`config.mk`:
```
export PLATFORM = asap7
export DESIGN_NAME = serial_add_sequencer
export DESIGN_NICKNAME = d
export VERILOG_FILES = /design/src/rtl/serial_add_pkg.sv /design/src/rtl/serial_add_shreg.sv /design/src/rtl/serial_add_sequencer.sv
export SDC_FILE = /design/constraint.sdc
export NUM_CORES = 1
export LEC_CHECK = 0
export ABC_AREA = 1
export BUFFER_PORTS_ARGS = -buffer_cell BUFx2_ASAP7_75t_R
export CAP_MARGIN = 40
export CORE_UTILIZATION = 60
export CORNER = WC
export DETAILED_ROUTE_END_ITERATION = 6
export HOLD_SLACK_MARGIN = 2.0
export PLACE_DENSITY = 0.82
export SLEW_MARGIN = 20
export SYNTH_ARGS = -nofsm -noshare
export SYNTH_HDL_FRONTEND = slang
export SYNTH_SLANG_ARGS = --single-unit
```
`constraint.sdc`:
```
# times in ps, capacitances in fF
create_clock -name i_clk -period 700 [get_ports i_clk]
set_input_delay 70 -clock i_clk [delete_from_list [all_inputs] [get_ports i_clk]]
set_output_delay 70 -clock i_clk [all_outputs]
set_load 5 [all_outputs]
```
`src/rtl/serial_add_pkg.sv`:
```
// rtl/serial_add_pkg.sv - shared types and constants for the serial adder sequencer
package serial_add_pkg;

  localparam int DEFAULT_WIDTH = 8;

  typedef enum logic [2:0] {
    IDLE  = 3'd0,
    CLR   = 3'd1,
    SHIFT = 3'd2,
    DRAIN = 3'd3,
    DONE  = 3'd4
  } state_t;

  // Counter must be able to hold WIDTH-1 with headroom for any WIDTH >= 2.
  function automatic int cnt_width(input int width);
    return $clog2(width) + 1;
  endfunction

endpackage

```
`src/rtl/serial_add_shreg.sv`:
```
// rtl/serial_add_shreg.sv - right-shifting register with parallel load and serial in/out
module serial_add_shreg
  import serial_add_pkg::*;
#(
  parameter int WIDTH = DEFAULT_WIDTH
) (
  input  logic             i_clk,
  input  logic             i_reset,
  input  logic             i_load,
  input  logic [WIDTH-1:0] i_load_data,
  input  logic             i_shift,
  input  logic             i_ser_in,
  output logic [WIDTH-1:0] o_par,
  output logic             o_ser_out
);

  logic [WIDTH-1:0] r_data;

  // Load has priority; a shift moves toward the LSB and inserts the serial bit at the MSB.
  always_ff @(posedge i_clk) begin
    if (i_reset) begin
      r_data <= '0;
    end else if (i_load) begin
      r_data <= i_load_data;
    end else if (i_shift) begin
      r_data <= {i_ser_in, r_data[WIDTH-1:1]};
    end
  end

  assign o_par     = r_data;
  assign o_ser_out = r_data[0];

endmodule

```
`src/rtl/serial_add_sequencer.sv`:
```
// rtl/serial_add_sequencer.sv - drives one WIDTH-bit add through a Moore serial adder; optional SERADD_CHECK_EN self-check
module serial_add_sequencer
  import serial_add_pkg::*;
#(
  parameter int WIDTH = DEFAULT_WIDTH
) (
  input  logic             i_clk,
  input  logic             i_reset,
  input  logic             i_start,
  input  logic [WIDTH-1:0] i_op_a,
  input  logic [WIDTH-1:0] i_op_b,
  output logic             o_busy,
  output logic             o_done,
  output logic [WIDTH-1:0] o_sum,
  output logic             o_cout,
  output logic             o_ser_rst,
  output logic             o_ser_a,
  output logic             o_ser_b,
  input  logic             i_ser_y,
  input  logic             i_ser_cout,
  output logic             o_err
);

  localparam int CW = cnt_width(WIDTH);

  state_t           r_state;
  state_t           w_next;
  logic [CW-1:0]    r_cnt;
  logic [WIDTH-1:0] r_sum;
  logic             r_cout;

  logic             w_accept;
  logic             w_shift_ops;
  logic             w_sum_shift;
  logic             w_finish;
  logic             w_last_bit;
  logic             w_a_ser;
  logic             w_b_ser;
  logic [WIDTH-1:0] w_sum_par;
  logic [WIDTH-1:0] w_sum_final;
  logic             w_unused_sum_ser;
  logic [WIDTH-1:0] w_unused_a_par;
  logic [WIDTH-1:0] w_unused_b_par;
  logic             w_unused_bits;

  assign w_accept    = (r_state == IDLE) && i_start;
  assign w_shift_ops = (r_state == SHIFT);
  // The adder output is one cycle behind its inputs, so the first SHIFT cycle has nothing to collect.
  assign w_sum_shift = ((r_state == SHIFT) && (r_cnt != '0)) || (r_state == DRAIN);
  assign w_finish    = (r_state == DRAIN);
  assign w_last_bit  = (r_cnt == CW'(WIDTH - 1));
  // The DRAIN bit lands in the MSB on the same edge the result is published.
  assign w_sum_final = {i_ser_y, w_sum_par[WIDTH-1:1]};
  assign w_unused_bits = w_unused_sum_ser ^ w_sum_par[0];

  serial_add_shreg #(.WIDTH(WIDTH)) u_shreg_a (
    .i_clk       (i_clk),
    .i_reset     (i_reset),
    .i_load      (w_accept),
    .i_load_data (i_op_a),
    .i_shift     (w_shift_ops),
    .i_ser_in    (1'b0),
    .o_par       (w_unused_a_par),
    .o_ser_out   (w_a_ser)
  );

  serial_add_shreg #(.WIDTH(WIDTH)) u_shreg_b (
    .i_clk       (i_clk),
    .i_reset     (i_reset),
    .i_load      (w_accept),
    .i_load_data (i_op_b),
    .i_shift     (w_shift_ops),
    .i_ser_in    (1'b0),
    .o_par       (w_unused_b_par),
    .o_ser_out   (w_b_ser)
  );

  serial_add_shreg #(.WIDTH(WIDTH)) u_shreg_sum (
    .i_clk       (i_clk),
    .i_reset     (i_reset),
    .i_load      (1'b0),
    .i_load_data ({WIDTH{1'b0}}),
    .i_shift     (w_sum_shift),
    .i_ser_in    (i_ser_y),
    .o_par       (w_sum_par),
    .o_ser_out   (w_unused_sum_ser)
  );

  // State register.
  always_ff @(posedge i_clk) begin
    if (i_reset) r_state <= IDLE;
    else         r_state <= w_next;
  end

  // Next-state decode; SHIFT lasts until the bit counter has seen WIDTH-1.
  always_comb begin
    w_next = r_state;
    case (r_state)
      IDLE:    if (i_start) w_next = CLR;
      CLR:     w_next = SHIFT;
      SHIFT:   if (w_last_bit) w_next = DRAIN;
      DRAIN:   w_next = DONE;
      DONE:    w_next = IDLE;
      default: w_next = IDLE;
    endcase
  end

  // Moore outputs; serial operand bits are only driven while shifting.
  always_comb begin
    o_busy    = 1'b0;
    o_done    = 1'b0;
    o_ser_a   = 1'b0;
    o_ser_b   = 1'b0;
    o_ser_rst = i_reset;
    case (r_state)
      CLR: begin
        o_busy    = 1'b1;
        o_ser_rst = 1'b1;
      end
      SHIFT: begin
        o_busy  = 1'b1;
        o_ser_a = w_a_ser;
        o_ser_b = w_b_ser;
      end
      DRAIN:   o_busy = 1'b1;
      DONE:    o_done = 1'b1;
      default: ;
    endcase
  end

  // Bit counter: cleared in CLR, advances once per SHIFT cycle.
  always_ff @(posedge i_clk) begin
    if (i_reset || (r_state == CLR)) r_cnt <= '0;
    else if (r_state == SHIFT)       r_cnt <= r_cnt + CW'(1);
  end

  // Result registers hold the previous answer until the next operation completes.
  always_ff @(posedge i_clk) begin
    if (i_reset) begin
      r_sum  <= '0;
      r_cout <= 1'b0;
    end else if (w_finish) begin
      r_sum  <= w_sum_final;
      r_cout <= i_ser_cout;
    end
  end

  assign o_sum  = r_sum;
  assign o_cout = r_cout;

`ifdef SERADD_CHECK_EN
  logic [WIDTH:0] r_ref;
  logic           r_err;

  // Parallel reference captured with the operands; sticky mismatch flag set when the result publishes.
  always_ff @(posedge i_clk) begin
    if (i_reset) begin
      r_ref <= '0;
      r_err <= 1'b0;
    end else if (w_accept) begin
      r_ref <= {1'b0, i_op_a} + {1'b0, i_op_b};
      r_err <= 1'b0;
    end else if (w_finish && (r_ref != {i_ser_cout, w_sum_final})) begin
      r_err <= 1'b1;
    end
  end

  assign o_err = r_err;
`else
  assign o_err = 1'b0;
`endif

endmodule

```
==> results of run 1 <==
-- kinds of logic after synthesis --
group                     share of synthesized area
DFF                                           0.354
AOI/OAI and AO/OA                             0.249
other                                       0.00136
buffers and inverters                         0.128
xor gates and xnor gates                    0.00499
and+or+nand+nor                               0.263
-- cell usage after synthesis --
cell type  number  area share
TIELOx1         1      0.0014
BUFx3           7       0.019
NOR3x1         11       0.055
NAND2x1        25       0.068
NOR2x1         13       0.035
OA21x2         12       0.038
BUFx12f         1      0.0082
AOI22x1         3       0.014
BUFx4f          1      0.0036
XOR2x2          1      0.0050
BUFx2           9       0.020
AOI21x1        30        0.11
OR2x2           1      0.0027
AO21x1          6       0.016
DFFHQNx1       39        0.35
AND3x1          3      0.0082
INVx1          53       0.072
OAI21x1        20       0.073
NOR2x2          2      0.0091
AND2x2         11       0.030
NAND2x2        11       0.050
BUFx6f          1      0.0045
NAND3x1         1      0.0050
-- state kept, by name (all words and copies together), names as in the netlist --
| register | flops |
|---|---|
| u_shreg_a.o_par | 8 |
| u_shreg_sum.o_par | 7 |
| u_shreg_b.o_par | 8 |
| o_cout | 1 |
| r_state | 3 |
| r_cnt | 4 |
| o_sum | 8 |
-- layout make-up --
type	instances	area [um2]	area share
multi-input combinational	150	16.6	0.464
sequential	39	11.4	0.317
timing repair buffer	39	3.05	0.0849
inverter	53	2.32	0.0646
tap	52	1.52	0.0423
clock buffer	6	0.802	0.0223
clock inverter	2	0.146	0.00406
tie	1	0.0437	0.00122
-- worst reg2reg max path, stage delays in order (launching register included) --
cell      delay [ps]
DFFHQNx1         138
NAND2x1           34
NOR2x1            89
NOR2x2           138
NAND2x1           53
AOI21x1           24
-- power by group through the flow --
stage	combinational (mW)	clock, mW	sequential (mW)
2_1_floorplan	0.0452	0	0.0660
3_3_place_gp	0.0465	0	0.0673
3_5_place_dp	0.0469	0	0.0675
4_1_cts	0.0471	0.0365	0.0652
5_1_grt	0.0494	0.0379	0.0656
6_report	0.0469	0.0362	0.0652
-- layer usage --
layer	track usage	vias to the layer above	wire, um	share of wire
M3	0.131	75	221	0.48
M1	-	854	-	-
M5	0.0240	0	17	0.037
M7	0	-	0	0
M2	0.146	1033	183	0.40
M4	0.0305	22	36	0.079
M6	0	0	0	0
-- metrics by stage --
stage                     worst slack (ps)  utilization  std cells
after floorplan                        343            -        262
after global placement                 244        0.676        332
after detailed placement               228        0.676        332
after CTS                              180        0.694        340
after global routing                   164        0.701        342
final                                  182        0.701        342
-- worst paths after layout --
path / start / endpoint / slack [ps] / depth (start not counted)
worst min register to register: o_sum[3] / o_sum[3] / 99 / 2
worst max-delay path: r_state[1] / o_ser_rst / 182 / 4
worst min-delay path: i_ser_y / u_shreg_sum.o_par[7] / 14 / 3
worst max register to register: r_state[0] / u_shreg_a.o_par[5] / 221 / 5
==> results.cfg, run 1 <==
[power_and_ir_drop]
clockPowerShare = 0.244
leakage_nw = 407
power_switching_uw = 52.3
p_seq_frac = 0.439
power_density_nw_per_um2 = 4130
power_uw = 148
netSwitchingFraction = 0.352
intPower_uw = 95.7
p_comb_frac = 0.316
ir_drop_mv = 1.34

[layout]
mostFrequentLayoutCells = 53 x INVx1, 42 x BUFx2, 39 x DFFHQNx1, 30 x AOI21x1, 25 x NAND2x1
nFillCells = 278
layout-drive-gt1-share = 0.293
area_growth_syn_to_layout_pct = 11.6
final_common_cell = INVx1
fin_area_um2 = 35.9
nNetsFinal = 310
antenna_cells = 0

[status]
outcome = finished, final reports clean

[critical_path]
end_kind = primary output
critPathLaunchType = flop
path_delay_family = buffers and inverters
crit_chain = BUFx2, AND3x1, OR2x2, BUFx2
crit_required_ps = 630
worstSetupPathType = reg2out
slowest_stage = DFFHQNx1
crit_fanout = 14
worstPathBufferInverterCount = 2
arrival_ps = 448
crit_path_max_incr_delay_ps = 111
crit_top_cell = BUFx2

[synthesis]
syn_area_per_cell_um2 = 0.123
synth_area_um2 = 32.2
synthCells = 262
synth_fp_nets = 283
yosysUniqueCellTypes = 23
yosysSeqAreaShare = 0.354
ys_ff_latch = 39
yosysWarnings = 1

[clock_network]
clk_latency_ps = 81
cts_hold_buf = 0
root_buffer = BUFx2
clock_path_buffers = 2
clk_pin_slew_worst_paths_ps = 63
cts_sinks = 39
post_cts_resize_count = 0
cts_tree = built
htree_levels = 2
cts_buffers = 5
postCtsSetupBuffers = 0

[global_routing]
grt_pass1_wl_um = 783
grt.overflow.total = 0
grt_max_degree = 29
track_usage = 0.0678
grt_pass1_vias = 1957

[sta]
tns_ps = 0
slew_violations = 0
holdWs_ps = 13.8
finalHoldViolCount = 0
rsz0062_at_grt = no
period_share = 0.741
fin_skew_ps = 9.31
relSlewSlack = 0.269
tightest_slew_ps = 234
post-route-min-period_ps = 518
fmax_mhz = 1930
setup_viol_count_final = 0

[floorplan]
die-area_um2 = 86.9
core_area_um2 = 51.2
fp-row-count = 26
initial_core_util = 0.628
fp.dieH_um = 9.32
die_w_um = 9.32
io_pins = 36

[detailed_routing]
drc_errors = 0
drt-wirelength-per-cell_um = 1.34
wl_um = 457
drt-vias-per-instance = 5.80
firstDrtPassIters = 2
vias = 1984
drt_iter0_drc = 24
drtAntennaViolNets = 0

[placed_design]
dpl_cell_area_um2 = 34.6
dp_hpwl_um = 327
gp_congestion = 0.505
io_buffers = 34

[flow_run]
drv_cap = 0

[min_path]
hp-class = in2reg
Note: power is estimated with default switching activity, not from simulation.
==> run 2: changes to the inputs <==
Settings changed: ABC_AREA 1 to 0, CORE_UTILIZATION 60 to 56, PLACE_DENSITY 0.82 to 0.78.
Clock period 700 ps to 500 ps, I/O delays scaled along.
==> run 2 against run 1 <==
  * Routed wire length shrank 3.7%
  * First-iteration DRC count shrank 13%
  * Global-route usage grew 0.63 points
  * Power grew 23%
  * Register-to-register slack lost 130 ps
  * Clock skew shrank 1.5 ps
  * Hold slack lost 1.7 ps
  * Sequential power grew 38%
  * Via count shrank 7.5%
  * Utilization shrank 3.9 points
  * Cell count shrank 15%
  * Synthesized area shrank 13%
==> results.cfg, run 2 <==
[detailed_routing]
drt-wirelength-per-cell_um = 1.52
vias = 1835
drc_errors = 0
drtAntennaViolNets = 0
drt_iter0_drc = 21
drt-vias-per-instance = 6.35
wl_um = 440
firstDrtPassIters = 3

[sta]
fin_ws_ps = 37.5
period_share = 0.925
setup_viol_count_final = 0
fmax_mhz = 2160
finalHoldViolCount = 0
tns_ps = 0
slew_violations = 0
tightest_slew_ps = 208
post-route-min-period_ps = 462
rsz0062_at_grt = no
relSlewSlack = 0.350
holdWs_ps = 12.1
fin_skew_ps = 7.79

[critical_path]
crit_chain = INVx2, OR3x2, NOR2x1, BUFx2
worstSetupPathType = reg2out
cp-startpoint = r_state[2]
critPathLaunchType = flop
arrival_ps = 412
regToRegStartpoint = r_state[1]
end_kind = primary output
crit_path_max_incr_delay_ps = 122
slowest_stage = DFFHQNx1
crit_required_ps = 450
crit_fanout = 20

[floorplan]
initial_core_util = 0.593
fp-row-count = 25
die-area_um2 = 82.5
io_pins = 36
fp.dieH_um = 9.08
core_area_um2 = 47.4
die_w_um = 9.08

[power_and_ir_drop]
ir_drop_mv = 1.34
power_density_nw_per_um2 = 5820
power_uw = 182
leakage_nw = 370

[clock_network]
clk_latency_ps = 80
clk_pin_slew_worst_paths_ps = 58
cts_buffers = 5
cts_tree = built
clock_path_buffers = 2
htree_levels = 2
cts_sinks = 39
root_buffer = BUFx2

[synthesis]
synth_area_um2 = 28.1
ys_async_sr_fraction = 0
yosysSeqAreaShare = 0.405
netlist.area_leader.share = 0.405
yosys-top-cells-count = 39 x DFFHQNx1, 25 x NAND2x1, 23 x AOI21x1, 15 x AND2x2, 14 x BUFx3
yosysWarnings = 1
synth.most_common_cell = DFFHQNx1
ys_ff_latch = 39
synth_fp_nets = 230
synthFlopType = DFFHQNx1
yosysUniqueCellTypes = 27
synthCells = 209
ys_top_cells_by_area = DFFHQNx1 40%, AOI21x1 9.5%, NAND2x1 7.8%
syn_area_per_cell_um2 = 0.134
yosysTopAreaCell = DFFHQNx1

[placed_design]
dp_hpwl_um = 319
io_buffers = 34
post-place-ws_ps = 92.5
gp_congestion = 0.502

[global_routing]
grt.overflow.total = 0
grt_pass1_vias = 1837
grt_max_degree = 23
grt_pass1_wl_um = 765
track_usage = 0.0741

[min_path]
min_from = i_ser_y
hp-class = in2reg

[layout]
area_growth_syn_to_layout_pct = 11.6
post-route-util = 0.662
layout-drive-gt1-share = 0.427
mostFrequentLayoutCells = 54 x BUFx2, 39 x DFFHQNx1, 25 x NAND2x1, 23 x AOI21x1, 15 x AND2x2
nNetsFinal = 259
final_common_cell = BUFx2
antenna_cells = 0

[flow_run]
drv_cap = 0

[status]
outcome = finished, final reports clean
## run 2: cell count changes after synthesis, sizes merged, moves of 9 or more
cell / before / now
OAI21: 20 / 2
BUF: 19 / 28
NOR2: 15 / 3
INV: 53 / 14
NAND2: 36 / 25
NOR3: 11 / 1
AO221: 0 / 11
OR3: 0 / 9
OA211: 0 / 12
## run 2: cell families (layout without fill, tap and decap cells)
group / Yosys count / count (layout) / share of synthesized area
and+or+nand+nor: 65 / 65 / 0.214
AOI/OAI and AO/OA: 60 / 60 / 0.251
buffers and inverters: 42 / 72 / 0.118
DFF: 39 / 39 / 0.405
xor gates and xnor gates: 2 / 2 / 0.0114
other: 1 / 1 / 0.00156
## run 2: power by group
group / switching, mW / internal [mW] / total [mW] / leakage, nW
Clock: 0.0239 / 0.0181 / 0.0420 / 11.9
Combinational: 0.0257 / 0.0244 / 0.0503 / 256
Sequential: 0.00561 / 0.0845 / 0.0902 / 102
## run 2: critical path: cells and delay by family (launching register included)
family                 cells  cell delay [ps]
buffers and inverters      2               86
AND/OR/NAND/NOR            2              124
flip-flops                 1              122
## run 2: layout make-up
class                           count  area (um2)
Fill cell                         258        16.0
Tie cell                            1      0.0437
Tap cell                           50        1.46
Clock buffer                        7       0.685
Sequential cell                    39        11.4
Clock inverter                      1      0.0729
Timing Repair Buffer               50        3.66
Multi-Input combinational cell    127        13.4
Inverter                           14       0.685
## run 2: per-layer routing
layer	global-route usage	vias to the layer above	wire, um
M2	0.150	978	168
M3	0.145	78	212
M5	0.0314	0	22
M4	0.0362	23	37
M1	-	756	-
M7	0	-	0
M6	0	0	0
## run 2: path summary, 6_finish.rpt
check | to | depth (start not counted) | slack [ps]
min | u_shreg_sum.o_par[7] | 2 | 12
max reg2reg | u_shreg_b.o_par[3] | 4 | 93
min reg2reg | u_shreg_sum.o_par[1] | 1 | 80
max | o_ser_b | 4 | 38
## run 2: metrics by stage
step	instances	area, um2
final	289	31.4
after global routing	289	31.4
after CTS	289	31.4
after detailed placement	268	29.6
after global placement	268	29.6
after floorplan	209	28.1
## run 2: what timing repair did
action                                  in CTS  in global routing
endpoints found under the setup margin       2                  0
endpoints found under the hold margin       13                  0
hold buffers                                13                  0
gates resized for setup                      1                  0
setup buffers                                0                  0
==> run 3: changes to the inputs <==
Settings changed: MAX_ROUTING_LAYER set to M5, TNS_END_PERCENT set to 20.
==> run 3 against run 2 <==
  * First-iteration DRC count increased by 86%
  * Sequential cell count unchanged
  * Cell count did not move
  * Setup slack got worse by 5.1 ps
  * Cell area unchanged
  * Clock-buffer cell count is the same
  * Global-route usage rose by 2.4 points
  * Via count grew 0.82%
  * Utilization did not move
  * Routed wire length is 4.8% higher
  * Critical endpoint unchanged
  * Largest cell class unchanged
  * Largest power group unchanged
==> results.cfg, run 3 (same netlist as run 2, synthesis figures left out) <==
[floorplan]
io_pins = 36
fp-row-count = 25
die-area_um2 = 82.5
fp.dieH_um = 9.08
initial_core_util = 0.593
die_w_um = 9.08
core_area_um2 = 47.4

[clock_network]
clk_pin_slew_worst_paths_ps = 60
postCtsSetupBuffers = 0
clk_latency_ps = 81
cts_buffers = 5
root_buffer = BUFx2
cts_tree = built
cts_sinks = 39
htree_levels = 2
clock_path_buffers = 2

[layout]
area_growth_syn_to_layout_pct = 11.6
nFillCells = 269
multi_input_area_um2 = 13.4
nNetsFinal = 259
instances_no_fill = 289
mostFrequentLayoutCells = 54 x BUFx2, 39 x DFFHQNx1, 25 x NAND2x1, 23 x AOI21x1, 15 x AND2x2
seq_area_um2 = 11.4
final_common_cell = BUFx2
antenna_cells = 0
layout-drive-gt1-share = 0.427

[power_and_ir_drop]
leakage_nw = 370
power_density_nw_per_um2 = 5830
ir_drop_mv = 1.43
power_uw = 183

[detailed_routing]
drtAntennaViolNets = 0
drc_errors = 0
drt-wirelength-per-cell_um = 1.60
vias = 1850
wl_um = 461
drt-vias-per-instance = 6.40
drt_iter0_drc = 39
firstDrtPassIters = 4

[sta]
slew_violations = 0
fmax_mhz = 2140
relSlewSlack = 0.327
finalHoldViolCount = 0
fin_skew_ps = 10.3
rsz0062_at_grt = no
setup_viol_count_final = 0
period_share = 0.935
tns_ps = 0
tightest_slew_ps = 215
post-route-min-period_ps = 468

[critical_path]
r2r_cells = 4
end_kind = primary output
worstSetupPathType = reg2out
crit_required_ps = 450
crit_fanout = 20
arrival_ps = 418
critPathLaunchType = flop
cp-startpoint = r_state[2]
regToRegStartpoint = r_state[1]
rr_endpoint = u_shreg_b.o_par[6]
critPathCapture = o_ser_b
r2r_slack_ps = 83

[global_routing]
grt_pass1_wl_um = 774
track_usage = 0.0978
grt_pass1_vias = 1847
grt_max_degree = 23
grt.overflow.total = 0

[placed_design]
io_buffers = 34
gp_congestion = 0.544
dp_hpwl_um = 325
placed_cells = 268

[flow_run]
drv_cap = 0

[status]
outcome = finished, final reports clean

[min_path]
hp-class = in2reg
-- run 3: cell counts in the layout (fill, tap and decap cells not counted) --
No cell type changed its count.
-- run 3: critical path, stage by stage, from the launching register on --
cell and delay, ps:
DFFHQNx1 123, INVx2 39, OR3x2 98, NOR2x1 24
BUFx2 47
-- run 3: area by class of cell --
cell class / count / area share
clock inverters: 1 / 0.00232
multi-input cells: 127 / 0.427
tie cells: 1 / 0.00139
inverters: 14 / 0.0219
clock buffers: 7 / 0.0219
well taps: 50 / 0.0465
flip-flops and latches: 39 / 0.363
repair buffers: 50 / 0.117
-- run 3: metal layers --
metal / track usage / wire length, um / vias up
M6: - / 0 / 0
M3: 0.158 / 234 / 86
M4: 0.0253 / 33 / 25
M2: 0.148 / 170 / 983
M1: - / - / 756
M5: 0.0346 / 22 / 0
M7: - / 0 / -
-- run 3: what timing repair did --
item                                   in CTS  in global routing
endpoints found under the hold margin      13                  0
hold buffers                               13                  0
resized for setup                           1                  0
setup endpoints to repair                   2                  0
-- run 3: power breakdown --
part | total, mW | switching (mW) | internal (mW) | leakage (nW)
clock | 0.0421 | 0.0240 | 0.0181 | 11.9
sequential | 0.0903 | 0.00571 | 0.0845 | 102
combinational | 0.0503 | 0.0257 | 0.0244 | 256
-- run 3: how the worst min path moves through the flow --
stage / from / slack, ps / depth (start not counted) / end
2_1_floorplan: i_reset / 63 / 2 / u_shreg_sum.o_par[1]
4_1_cts: i_ser_y / 9 / 2 / u_shreg_sum.o_par[7]
3_5_place_dp: u_shreg_sum.o_par[1] / 83 / 1 / u_shreg_sum.o_par[1]
3_3_place_gp: u_shreg_sum.o_par[1] / 81 / 1 / u_shreg_sum.o_par[1]
6_report: i_ser_y / 10 / 2 / u_shreg_sum.o_par[7]
5_1_grt: i_ser_y / 6 / 2 / u_shreg_sum.o_par[7]
-- run 3: stage by stage --
stage	worst slack [ps]	utilization	hold slack (ps)	instance area [um2]
detailed placement	94.5	0.626	82.7	29.6
global route	15.2	0.662	5.69	31.4
finish	32.4	0.662	9.75	31.4
global placement	101	0.626	81.0	29.6
CTS	36.1	0.662	9.47	31.4
floorplan	153	-	63.2	28.1
